## src/rtl/cam_pkg.sv

```systemverilog
// Purpose : shared types and default frame geometry for the camera capture path.
// Latency : n/a (package only).
// Backpressure: n/a; the default geometry is also used by the DVS/CDMA BRAM addressing.
package cam_pkg;

    typedef enum logic [1:0] {
        IDLE   = 2'd0,
        VSYNC  = 2'd1,
        ACTIVE = 2'd2
    } cam_state_t;

    localparam int CAM_H_RES = 320;
    localparam int CAM_V_RES = 240;

endpackage

```

## src/rtl/cam_sync_edge.sv

```systemverilog
// Purpose : registers the raw camera pins once and derives vsync/href edge pulses.
// Latency : 1 pclk from pin to vs_r/hr_r/d_r; edge pulses are combinational on the registered copies.
// Backpressure: none; the camera cannot be stalled.
// Ports   : cam_vsync/cam_href/cam_data in; vs_r/hr_r/d_r registered copies; vs_rise, hr_rise, hr_fall pulses.
module cam_sync_edge (
    input  logic       pclk,
    input  logic       reset,
    input  logic       cam_vsync,
    input  logic       cam_href,
    input  logic [7:0] cam_data,
    output logic       vs_r,
    output logic       hr_r,
    output logic [7:0] d_r,
    output logic       vs_rise,
    output logic       hr_rise,
    output logic       hr_fall
);

    logic vs_r_d;
    logic hr_r_d;

    always_ff @(posedge pclk or negedge reset) begin
        if (!reset) begin
            vs_r   <= 1'b0;
            hr_r   <= 1'b0;
            d_r    <= 8'd0;
            vs_r_d <= 1'b0;
            hr_r_d <= 1'b0;
        end else begin
            vs_r   <= cam_vsync;
            hr_r   <= cam_href;
            d_r    <= cam_data;
            vs_r_d <= vs_r;
            hr_r_d <= hr_r;
        end
    end

    assign vs_rise = vs_r & ~vs_r_d;
    assign hr_rise = hr_r & ~hr_r_d;
    assign hr_fall = ~hr_r & hr_r_d;

endmodule

```

## src/rtl/cam_pixel_capture.sv

```systemverilog
// Purpose : extracts the luma byte of each YUV422 pixel from an OV7670-style stream, with row/col and error flags.
// Latency : luma byte driven before edge k+1 is sampled at k+1 and appears on pix_data with pix_valid at edge k+2.
// Backpressure: none; pix_valid is a one-cycle strobe that the downstream stage must accept.
// Ports   : pclk, reset (async active-low), enable, cam_vsync/cam_href/cam_data in;
//           pix_data/pix_valid/col/row, frame_start, frame_cnt, busy, err_long/err_short out.
module cam_pixel_capture
    import cam_pkg::*;
#(
    parameter int H_RES   = CAM_H_RES,
    parameter int V_RES   = CAM_V_RES,
    parameter bit Y_FIRST = 1'b1
) (
    input  logic                     pclk,
    input  logic                     reset,
    input  logic                     enable,
    input  logic                     cam_vsync,
    input  logic                     cam_href,
    input  logic [7:0]               cam_data,
    output logic [7:0]               pix_data,
    output logic                     pix_valid,
    output logic                     frame_start,
    output logic [$clog2(H_RES)-1:0] col,
    output logic [$clog2(V_RES)-1:0] row,
    output logic [7:0]               frame_cnt,
    output logic                     busy,
    output logic                     err_long,
    output logic                     err_short
);

    localparam int CW  = $clog2(H_RES);
    localparam int RW  = $clog2(V_RES);
    // Internal counters must be able to hold H_RES / V_RES themselves (end-of-line / end-of-frame).
    localparam int CCW = $clog2(H_RES + 1);
    localparam int RCW = $clog2(V_RES + 1);
    localparam logic [CCW-1:0] H_LIM = CCW'(H_RES);
    localparam logic [RCW-1:0] V_LIM = RCW'(V_RES);
    localparam logic LUMA_PHASE = Y_FIRST ? 1'b0 : 1'b1;

    logic       vs_r, hr_r, vs_rise, hr_rise, hr_fall;
    logic [7:0] d_r;

    cam_sync_edge u_sync (
        .pclk      (pclk),
        .reset     (reset),
        .cam_vsync (cam_vsync),
        .cam_href  (cam_href),
        .cam_data  (cam_data),
        .vs_r      (vs_r),
        .hr_r      (hr_r),
        .d_r       (d_r),
        .vs_rise   (vs_rise),
        .hr_rise   (hr_rise),
        .hr_fall   (hr_fall)
    );

    cam_state_t     state, state_nx;
    logic           phase, phase_nx;
    logic [CCW-1:0] col_cnt, col_cnt_nx;
    logic [RCW-1:0] row_cnt, row_cnt_nx;
    logic [7:0]     pix_data_nx, frame_cnt_nx;
    logic           pix_valid_nx, frame_start_nx, busy_nx, err_long_nx, err_short_nx;
    logic [CW-1:0]  col_nx;
    logic [RW-1:0]  row_nx;
    logic           start_frame, set_long, set_short;
    logic [CCW-1:0] eff_col;
    logic           eff_phase;

    always_ff @(posedge pclk or negedge reset) begin
        if (!reset) begin
            state       <= IDLE;
            phase       <= 1'b0;
            col_cnt     <= '0;
            row_cnt     <= '0;
            pix_data    <= 8'd0;
            pix_valid   <= 1'b0;
            frame_start <= 1'b0;
            col         <= '0;
            row         <= '0;
            frame_cnt   <= 8'd0;
            busy        <= 1'b0;
            err_long    <= 1'b0;
            err_short   <= 1'b0;
        end else begin
            state       <= state_nx;
            phase       <= phase_nx;
            col_cnt     <= col_cnt_nx;
            row_cnt     <= row_cnt_nx;
            pix_data    <= pix_data_nx;
            pix_valid   <= pix_valid_nx;
            frame_start <= frame_start_nx;
            col         <= col_nx;
            row         <= row_nx;
            frame_cnt   <= frame_cnt_nx;
            busy        <= busy_nx;
            err_long    <= err_long_nx;
            err_short   <= err_short_nx;
        end
    end

    always_comb begin
        state_nx       = state;
        phase_nx       = phase;
        col_cnt_nx     = col_cnt;
        row_cnt_nx     = row_cnt;
        pix_data_nx    = pix_data;
        pix_valid_nx   = 1'b0;
        frame_start_nx = 1'b0;
        col_nx         = col;
        row_nx         = row;
        frame_cnt_nx   = frame_cnt;
        busy_nx        = busy;
        err_long_nx    = err_long;
        err_short_nx   = err_short;
        start_frame    = 1'b0;
        set_long       = 1'b0;
        set_short      = 1'b0;
        // On the first href cycle of a line the stored col/phase are stale; use the cleared values.
        eff_col        = hr_rise ? '0 : col_cnt;
        eff_phase      = hr_rise ? 1'b0 : phase;

        case (state)
            IDLE: begin
                if (vs_rise && enable) start_frame = 1'b1;
            end
            VSYNC: begin
                if (!vs_r) state_nx = ACTIVE;
            end
            ACTIVE: begin
                if (vs_rise) begin
                    // Premature vsync: the frame was cut short.
                    if (hr_r || (row_cnt < V_LIM)) set_short = 1'b1;
                    if (enable) begin
                        start_frame = 1'b1;
                    end else begin
                        state_nx = IDLE;
                        busy_nx  = 1'b0;
                    end
                end else if (!vs_r) begin
                    if (hr_r) begin
                        phase_nx   = ~eff_phase;
                        col_cnt_nx = eff_col;
                        if (eff_phase == LUMA_PHASE) begin
                            if (eff_col < H_LIM) begin
                                pix_data_nx  = d_r;
                                pix_valid_nx = 1'b1;
                                col_nx       = eff_col[CW-1:0];
                                row_nx       = row_cnt[RW-1:0];
                                col_cnt_nx   = eff_col + CCW'(1);
                            end else begin
                                set_long = 1'b1;
                            end
                        end
                    end else if (hr_fall) begin
                        if (col_cnt != H_LIM) set_short = 1'b1;
                        row_cnt_nx = row_cnt + RCW'(1);
                        if (row_cnt + RCW'(1) == V_LIM) begin
                            state_nx = IDLE;
                            busy_nx  = 1'b0;
                        end
                    end
                end
            end
            default: state_nx = IDLE;
        endcase

        if (start_frame) begin
            state_nx       = VSYNC;
            frame_start_nx = 1'b1;
            frame_cnt_nx   = frame_cnt + 8'd1;
            busy_nx        = 1'b1;
            row_cnt_nx     = '0;
            col_cnt_nx     = '0;
            phase_nx       = 1'b0;
            col_nx         = '0;
            row_nx         = '0;
            err_long_nx    = 1'b0;
            err_short_nx   = 1'b0;
        end
        // An error detected on the same cycle as a restart survives the clear.
        if (set_long)  err_long_nx  = 1'b1;
        if (set_short) err_short_nx = 1'b1;
    end

endmodule

```

## config.mk

```make
export PLATFORM = asap7
export DESIGN_NAME = cam_pixel_capture
export DESIGN_NICKNAME = d
export VERILOG_FILES = /design/src/rtl/cam_pkg.sv /design/src/rtl/cam_sync_edge.sv /design/src/rtl/cam_pixel_capture.sv
export SDC_FILE = /design/constraint.sdc
export NUM_CORES = 1
export LEC_CHECK = 0
export BUFFER_PORTS_ARGS = -buffer_cell BUFx2_ASAP7_75t_R
export CAP_MARGIN = 0
export CORE_ASPECT_RATIO = 0.8
export CORE_MARGIN = 0.5
export CORE_UTILIZATION = 45
export CORNER = BC
export DETAILED_ROUTE_END_ITERATION = 6
export PLACE_DENSITY = 0.68
export REMOVE_ABC_BUFFERS = 1
export SLEW_MARGIN = 30
export SYNTH_ARGS = -nofsm -noshare
export SYNTH_HDL_FRONTEND = slang
export SYNTH_SLANG_ARGS = --single-unit
```

## constraint.sdc

```tcl
# times in ps, capacitances in fF
create_clock -name pclk -period 470 [get_ports pclk]
set_clock_uncertainty 20 [all_clocks]
set_input_delay 117.5 -clock pclk [delete_from_list [all_inputs] [get_ports pclk]]
set_output_delay 117.5 -clock pclk [all_outputs]
set_load 0.5 [all_outputs]
```

-- Word-level counts from Yosys, hierarchy flattened
Cells that the tools add are included.
- $add $sub $neg: 3
- $lt $le $gt $ge: 2
- equality and inequality tests: 18
- muxes and demuxes: 78
- bitwise logic cells: 9
- reduce and logical (&&, ||, !) cells: 17
- operators by type and width (cell ; number):
    9-bit two-way mux ; 15
    8-bit two-way mux ; 13
    1-bit two-way mux ; 40
    4-bit inequality test (second input constant) ; 5
    6-bit AND reduction ; 3
    8-bit by 1-bit adder with 8-bit output (second input constant) ; 2
    2-bit two-way mux ; 8
    2-bit nonzero test ; 6
    9-bit by 1-bit adder with 9-bit output (second input constant) ; 1
    9-bit less-than comparator (second input constant) ; 1
    3-bit inequality test (second input constant) ; 3
    9-bit inequality test (second input constant) ; 1
    8-bit == test (second input constant) ; 1
    8-bit less-than comparator (second input constant) ; 1
    2-bit inequality test (second input constant) ; 4
    7-bit AND reduction ; 1
    1-bit inverter ; 6
    2-bit one-hot mux with 3 select lines ; 1
    3-bit nonzero test ; 2
    5-bit AND reduction ; 1
    4-bit AND reduction ; 1
    1-bit bitwise AND ; 3
    3-bit by 2-bit inequality test with 1-bit output (second input constant) ; 1
    2-bit by 1-bit == test with 1-bit output (second input constant) ; 1
    other kinds (6) ; 6
- bits in registers: 70
- input port bits: 13
- word-level logic and storage cells: 145

-- Longest topological paths before layout
Gate-level depths: netlist of run 1.
- depth after elaboration: 11
- depth in mapped cells: 8
- mapped depth without buffers: 6

-- Cells and area by module
From an unflattened synthesis of run 1, not the netlist that was laid out.
- cell total of the unflattened synthesis: 316
- area, all modules: 49.033 µm²
- modules (own cells, without submodules) (module ; instances ; cells each ; area an instance (µm²) ; seq. area each (µm²)):
    cam_pixel_capture ; 1 ; 290 ; 43.550 ; 21.987
    cam_sync_edge ; 1 ; 26 ; 5.482 ; 4.549

-- Worst setup path after synthesis of run 1
OpenSTA, ideal clock, no wires.
- path type: input to register
- start point: in enable
- end point: reg frame_cnt[6]
- data arrival time: 244.6 ps
- required time: 435.3 ps
- setup slack: 190.8 ps
- cell stages on the path: 5
- path through: INVx1 OR4x1 OR5x1 OR3x1 XNOR2x2
- longest elaborated chain between the ends: 3
- ends and longest elaborated chain (what ; RTL line ; RTL):
    start: declaration ; cam_pixel_capture.sv:15 ; input logic enable,
    1-bit two-way mux or 1-bit logical AND (tied branches) ; cam_pixel_capture.sv:132, cam_pixel_capture.sv:123 ;
    1-bit two-way mux, on equally long branches ; cam_pixel_capture.sv:129, cam_pixel_capture.sv:123 ;
    1-bit one-hot mux with 2 select lines (*) ; cam_pixel_capture.sv:121 ; case (state)
    end signal: assignment ; cam_pixel_capture.sv:93 ; frame_cnt <= frame_cnt_nx;
    end: declaration ; cam_pixel_capture.sv:24 ; output logic [7:0] frame_cnt,
Mark *: on every way between the ends. The rest lies on a longest branch, timed or not.
A chain may end at the register's enable or synchronous reset.

-- Worst setup path in the final report of run 1
Same ends and word-level chain as after synthesis.

==> results of run 1 <==
==> cell usage after synthesis, drive strengths merged <==
cell       number
NAND2          14
OA22            1
AND4            6
OR5             7
AOI22           1
AO221           1
OA211           2
NOR2            4
OR2             3
AND5            4
AO32            1
AOI211          1
XOR2            4
XNOR2           7
OA21           14
AND2           19
INV            58
AOI21           1
TIEHI           1
AND3           14
BUF            12
OAI21          16
AO21           17
DFFASRHQN      70
OR3            23
OR4             6
==> cells in the final DEF (no fill, tap or decap), types with 2 or more instances in the layout <==
cell         instances
OAI21x1             16
BUFx4                9
AND4x1               6
OR4x1                6
AO21x1              16
NAND2x1             14
AND5x1               4
BUFx8                3
OA211x2              2
OR5x1                7
AND3x1              14
DFFASRHQNx1         70
XOR2x2               4
OR2x2                3
OR3x1               23
TIEHIx1             70
BUFx3                2
OA21x2              14
NOR2x1               4
INVx1               53
BUFx2               51
XNOR2x2              6
INVx2                3
BUFx16f              2
AND2x2              19
==> sequential cells by signal, indices dropped and copies added, names as in the netlist, 2 cells and up <==
name	flops
frame_cnt	8
col	9
row_cnt	8
u_sync.d_r	8
col_cnt	9
state	2
pix_data	8
row	8
==> worst paths after layout <==
| path | from | to | slack, ps | depth (start not counted) |
|---|---|---|---|---|
| worst max register to register | u_sync.vs_r | frame_cnt[6] | 193 | 5 |
| min in group asynchronous | reset | frame_cnt[7] | 57 | 1 |
| worst min register to register | frame_cnt[7] | frame_cnt[7] | 22 | 2 |
| max in group asynchronous | reset | state[1] | 296 | 3 |
| worst max-delay path | enable | frame_cnt[6] | 170 | 7 |
| worst min-delay path | frame_cnt[7] | frame_cnt[7] | 22 | 2 |
==> metal layers <==
metal | share of wire, % | up-vias | GRT usage (%) | wire length (um)
M4 | 9.4 | 47 | 3.51 | 79
M3 | 48 | 207 | 17.2 | 409
M7 | 0 | - | 0 | 0
M5 | 2.8 | 0 | 2.41 | 24
M2 | 39 | 1790 | 20.2 | 331
M6 | 0 | 0 | 0 | 0
M1 | - | 1182 | - | -
==> layout make-up <==
type / instances / area share, %
clock buffers: 14 / 3.05
tie cells: 70 / 5.34
repair buffers: 54 / 7.79
inverters: 58 / 4.63
flip-flops and latches: 70 / 46.3
multi-input cells: 166 / 29.5
well taps: 66 / 3.36
==> power breakdown <==
group / internal [mW] / switching (mW)
clock: 0.0910 / 0.0724
sequential: 0.228 / 0.0292
combinational: 0.0912 / 0.0714
==> kinds of logic (layout without fill, tap and decap cells) <==
kind of cell,Yosys count,count (layout),share of synthesized area (%)
buffers and inverters,70,126,7.79
xor gates and xnor gates,11,11,3.77
AOI/OAI and AO/OA,55,55,12.5
DFF,70,70,56.3
and+or+nand+nor,100,100,19.6
other,1,70,0.0928
==> tightest hold or removal path: cells and delay by family (launching register included) <==
| kind | cells | cell delay, ps |
|---|---|---|
| buffers and inverters | 1 | 10 |
| XOR/XNOR | 1 | 7 |
| flip-flops | 1 | 38 |
==> metrics by stage <==
step / area [um^2] / cells / hold slack, ps
floorplan: 49.1 / 364 / 20.6
global placement: 54.9 / 482 / 21.9
detailed placement: 55.5 / 484 / 22.1
CTS: 57.3 / 498 / 22.3
global route: 57.3 / 498 / 23.7
finish: 57.3 / 498 / 22.4
==> impl_metrics.toml, run 1 <==
[outcome]
status = "finished clean"

[die]
io_pins = 51
core_um2 = 102
fp.dieH_um = 10.2
initial_core_util_pct = 46.4
die-area_um2 = 126
die_w_um = 12.4
rows = 33

[global_routing]
first_global_vias = 2997
grt_overflow = 0
grt_pass1_wl_um = 1380
grt_usage_pct = 8.78
grt_max_degree = 34

[timing]
maxSlewHeadroom_pct = 71.0
setup_ws_ps = 170
report.final.slew_viol_count = 0
tns_ps = 0
max_freq_mhz = 3330
max_slew.worst_pin.slew_ps = 92.9
hold_viol = 0
period_needed_ps = 300
rsz0062_at_grt = "false"
min_period_over_period_pct = 63.8
finalSetupViolCount = 0

[critical_path]
path_cells = "BUFx2 > INVx1 > OR4x1 > BUFx3 > OR5x1 > OR3x1 > XNOR2x2"
startpoint_type = "input port"
critical_path_required_ps = 482
cp_slowest_cell = "OR4x1"
arrival_ps = 312
end_kind = "flip-flop"
crit_fanout = 12
cp_slowest_stage_delay_ps = 50
critPathKind = "input port to flip-flop"
critPathBufInv = 3
crit_family = "simple AND/OR/NAND/NOR gates"

[synthesis]
synth_cell_types = 34
yosysTopAreaCell = "DFFASRHQNx1"
synthesis.area_um2 = 47.2
synth_seq_cells = 70
netlist_top_cells_area = "DFFASRHQNx1, INVx1, OR3x1"
avgSynthCellArea_um2 = 0.154
netlist.area_leader.share_pct = 56.3
ys_warn_count = 1
syn_inst = 307
yosysSeqAreaShare_pct = 56.3

[finish]
multi_input_area_um2 = 16.9
syn2layout_area_growth_pct = 21.5
final.fill_count = 546
seqCellArea_um2 = 26.5
diodes = 0
nets = 442
layout-drive-gt1-share_pct = 28.5
fin_util_pct = 56.4

[place]
dpl_worst_slack_ps = 125
dp_hpwl_um = 599
numPortBuffers = 50
place_congestion = 0.576

[clocking]
cts_tree = "built"
clock_latency_ps = 46
cts-root-buf = "BUFx4"
cts_setup_buffers = 0
cts_made_buffers = 9
clock-sinks = 70
cts_resized = 0
hold_buffers = 0
cts.clk_slew.worst_paths_ps = 15
htreeDepth = 3
cts_buffer_depth = 2

[routing]
initialDrtViolationCount = 83
postRouteAntennaNets = 0
postRouteWirelength_um = 844
wl_per_cell_um = 1.69
vias_per_cell = 6.48
firstDrtPassIters = 2
drc = 0
num_vias = 3226

[power]
leakage_nw = 26.5
total_power_mw = 0.583
worst_ir_drop_vdd_mv = 2.24
power_density_nw_per_um2 = 10200

[run]
drv_cap = 0

[min_path]
hold_path.class = "flip-flop to flip-flop"
(Power assumes the default switching activity.)
==> run 2: changes to the inputs <==
Settings changed: PLACE_DENSITY 0.68 to 0.7.
Clock period 470 ps to 270 ps, I/O delays scaled along.
==> impl_metrics.toml, run 2 (synthesis gave the netlist of run 1 again) <==
[outcome]
status = "finished clean"

[die]
die_w_um = 12.4
initial_core_util_pct = 46.4
rows = 33
io_pins = 51
die-area_um2 = 126
core_um2 = 102
fp.dieH_um = 10.2

[timing]
min_period_over_period_pct = 88.1
max_freq_mhz = 4210
report.final.slew_viol_count = 0
fin_hold_ws_ps = 5.56
max_slew.worst_pin.slew_ps = 78.3
tns_ps = 0
rsz0062_at_grt = "false"
hold_viol = 0
period_needed_ps = 238
finalSetupViolCount = 0
maxSlewHeadroom_pct = 75.5

[routing]
postRouteWirelength_um = 869
vias_per_cell = 6.39
postRouteAntennaNets = 0
wl_m2_um = 329
firstDrtPassIters = 4
initialDrtViolationCount = 84
drc = 0
wl_per_cell_um = 1.69
wl_m4_um = 83
num_vias = 3277
wl_m3_um = 438

[power]
leakage_nw = 27.1
worst_ir_drop_vdd_mv = 3.99
power_density_nw_per_um2 = 18200

[clocking]
clock_latency_ps = 47
cts_setup_buffers = 0
clock-sinks = 70
htreeDepth = 3
cts_tree = "built"
cts.clk_slew.worst_paths_ps = 16
cts_buffer_depth = 2
cts-root-buf = "BUFx4"
cts_made_buffers = 9

[critical_path]
end_kind = "flip-flop"
path_cells = "INVx2 > OR5x1 > OR5x1 > XOR2x2 > AND2x2"
crit_fanout = 8
arrival_ps = 250
critPathKind = "flip-flop to flip-flop"
crit_top_cell = "OR5x1"
critical_path_required_ps = 283
cp_slowest_stage_delay_ps = 57
startpoint_type = "flip-flop"
cp_slowest_cell = "DFFASRHQNx1"

[global_routing]
first_global_vias = 3086
grt_overflow = 0
grt_max_degree = 34
grt_pass1_wl_um = 1410
grt_usage_pct = 9.04

[place]
dp_hpwl_um = 625
dpl_cell_area_um2 = 55.4
numPortBuffers = 50
place_congestion = 0.577

[finish]
postLayoutCellArea_um2 = 58.2
layout-drive-gt1-share_pct = 30.9
diodes = 0
top_regs = "col x9, col_cnt x9"
final.fill_count = 586
nets = 455
mostFrequentLayoutCells = "DFFASRHQNx1, TIEHIx1, BUFx2"
syn2layout_area_growth_pct = 23.5

[run]
drv_cap = 0

[min_path]
hold_path.class = "input port to async pin"
-- run 2: changes by cell type in the layout (fill, tap and decap cells not counted), sizes merged --
cell,previous run,this run
BUF,68,82
INV,58,59
-- run 2: metrics by stage --
step                      worst slack (ps)  instances  util (%)  total power [mW]
after floorplan                      -23.9        364         -             0.638
final                                 32.2        513      57.4              1.06
after global placement                20.2        487      54.6             0.735
after detailed placement              18.4        487      54.6             0.739
after global routing                  29.2        513      57.4              1.10
after CTS                             33.2        513      57.4              1.07
-- run 2: worst paths after layout --
check | endpoint | cells past startpoint | slack [ps] | from
worst max-delay path | row_cnt[7] | 5 | 32 | u_sync.vs_r
worst min-delay path | pix_data[0] | 1 | 6 | reset
worst max register to register | row_cnt[7] | 5 | 32 | u_sync.vs_r
worst min register to register | row[3] | 1 | 20 | row_cnt[3]
max in group asynchronous | state[0] | 2 | 157 | reset
min in group pclk | u_sync.d_r[6] | 2 | 10 | cam_data[6]
-- run 2: layout make-up --
class	instances	area, um^2	share of cell area (%)
Clock inverter	1	0.0729	0.125
Tap cell	66	1.92	3.30
Timing Repair Buffer	67	5.04	8.66
Clock buffer	15	2.04	3.51
Inverter	58	2.65	4.56
Tie cell	70	3.06	5.26
Multi-Input combinational cell	166	16.9	29.0
Sequential cell	70	26.5	45.6
-- run 2: report_power, final --
part | switching [mW] | total (mW) | internal, mW
registers | 0.0516 | 0.448 | 0.397
logic | 0.126 | 0.285 | 0.160
clock network | 0.135 | 0.328 | 0.193
-- run 2: worst max-delay path: cells and delay by family, from the launching register on --
kind | cells | cell delay (ps)
AND/OR/NAND/NOR | 3 | 107
flip-flops | 1 | 57
XOR/XNOR | 1 | 26
buffers and inverters | 1 | 13
-- run 2: repair_timing --
action,4_1_cts,5_1_grt
hold endpoints to repair,10,0
hold buffers,10,0
resized for setup,0,0
-- run 2: per-layer routing --
layer	GRT usage, %	part of all wire [%]
M5	2.34	2.1
M2	20.6	38
M3	18.0	50
M4	3.67	9.6
M7	0	0
M6	0	0
==> run 3: changes to the inputs <==
Settings changed: CTS_BUF_LIST set to BUFx8_ASAP7_75t_R.
==> impl_metrics.toml, run 3 (synthesis gave the netlist of run 1 again) <==
[outcome]
status = "finished clean"

[routing]
drc = 0
postRouteAntennaNets = 0
wl_m2_um = 328
initialDrtViolationCount = 77
wl_per_cell_um = 1.70
firstDrtPassIters = 4
postRouteWirelength_um = 853
wl_m4_um = 82
wl_m3_um = 422
num_vias = 3213
vias_per_cell = 6.39

[critical_path]
end_kind = "flip-flop"
critPathKind = "flip-flop to flip-flop"
cp_slowest_cell = "DFFASRHQNx1"
path_cells = "INVx2 > OR5x1 > OR5x1 > XOR2x2 > AND2x2"
critical_path_required_ps = 276
startpoint = "u_sync.vs_r"
critPathBufInv = 1
startpoint_type = "flip-flop"
rr_startpoint = "u_sync.vs_r"
crit_family = "simple AND/OR/NAND/NOR gates"
crit_fanout = 8
arrival_ps = 244
crit_top_cell = "OR5x1"
cp_slowest_stage_delay_ps = 56

[clocking]
cts_buffer_depth = 2
cts_resized = 0
clock-sinks = 70
cts_tree = "built"
cts-root-buf = "BUFx8"
cts_made_buffers = 9
htreeDepth = 3
cts.clk_slew.worst_paths_ps = 12
clock_latency_ps = 41
cts_setup_buffers = 0
hold_buffers = 0

[min_path]
hp-start = "cam_data[5]"
hold_path.class = "input port to flip-flop"

[global_routing]
grt_max_degree = 34
grt_use_m2_pct = 20.5
use_m4_pct = 3.67
busiest_layer = "M2"
gr-usage-m3_pct = 17.5
grt_pass1_wl_um = 1400
grt_overflow = 0
grt_usage_pct = 8.89
first_global_vias = 3082

[finish]
nets = 445
diodes = 0
mostFrequentLayoutCells = "DFFASRHQNx1, TIEHIx1, INVx1"
syn2layout_area_growth_pct = 22.2
postLayoutCellArea_um2 = 57.6
final.fill_count = 577
layout-drive-gt1-share_pct = 29.1
seqCellArea_um2 = 26.5
top_regs = "col x9, col_cnt x9"
multi_input_area_um2 = 16.9

[power]
power_density_nw_per_um2 = 18400
leakage_nw = 26.7
p_int_mw = 0.745
swShare_pct = 29.9
total_power_mw = 1.06
power_frac_comb_pct = 26.6
clkPwrFrac_pct = 31.1
worst_ir_drop_vdd_mv = 3.71
p_seq_share_pct = 42.4
power.switching_mw = 0.317

[die]
core_um2 = 102
initial_core_util_pct = 46.4
io_pins = 51
rows = 33
die_w_um = 12.4
fp.dieH_um = 10.2
die-area_um2 = 126

[timing]
rsz0062_at_grt = "false"
report.final.slew_viol_count = 0
hold_viol = 0
min_period_over_period_pct = 88.0
max_slew.worst_pin.slew_ps = 80.7
period_needed_ps = 238
maxSlewHeadroom_pct = 74.8
max_freq_mhz = 4210
finalSetupViolCount = 0

[place]
dp_hpwl_um = 625
dpl_cell_area_um2 = 55.4
numPortBuffers = 50
place_congestion = 0.577

[run]
drv_cap = 0
-- run 3: area by class of cell --
type / count / share of cell area [%]
Clock buffer: 11 / 3.34
Clock inverter: 5 / 0.506
Inverter: 58 / 4.61
Multi-Input combinational cell: 166 / 29.3
Sequential cell: 70 / 46.1
Tap cell: 66 / 3.34
Tie cell: 70 / 5.32
Timing Repair Buffer: 57 / 7.49
-- run 3: worst paths after layout --
path / slack, ps / cells after the start / endpoint
max: 32 / 5 / row_cnt[7]
min: 5 / 1 / u_sync.d_r[5]
max reg2reg: 32 / 5 / row_cnt[7]
min reg2reg: 21 / 1 / row[3]
max in group asynchronous: 150 / 2 / u_sync.vs_r_d
min in group asynchronous: 13 / 1 / pix_data[0]
-- run 3: worst register-to-register path, stage by stage (launching register included) --
cell and delay [ps]:
DFFASRHQNx1 56, INVx2 14, OR5x1 52, OR5x1 42
XOR2x2 26, AND2x2 14
-- run 3: power by group through the flow --
stage               Clock [mW]  Sequential (mW)  Combinational (mW)
floorplan                    0            0.449               0.189
global placement             0            0.455               0.280
detailed placement           0            0.457               0.283
CTS                      0.334            0.450               0.284
global route             0.345            0.455               0.297
finish                   0.330            0.450               0.282
-- run 3: per-layer routing --
layer,vias up,part of all wire (%)
M7,-,0
M6,0,0
M5,0,2.2
M4,35,9.6
M3,198,49
M2,1790,38
M1,1190,-
-- run 3: per-stage QoR --
step / hold slack, ps / util (%) / setup slack, ps / instances / setup TNS, ps
CTS: 5.05 / 56.7 / 34.4 / 503 / 0
detailed placement: 22.0 / 54.6 / 18.4 / 487 / 0
finish: 5.20 / 56.7 / 32.3 / 503 / 0
global route: 3.08 / 56.7 / 29.8 / 503 / 0
floorplan: 20.6 / - / -23.9 / 364 / -316
global placement: 21.8 / 54.6 / 20.2 / 487 / 0
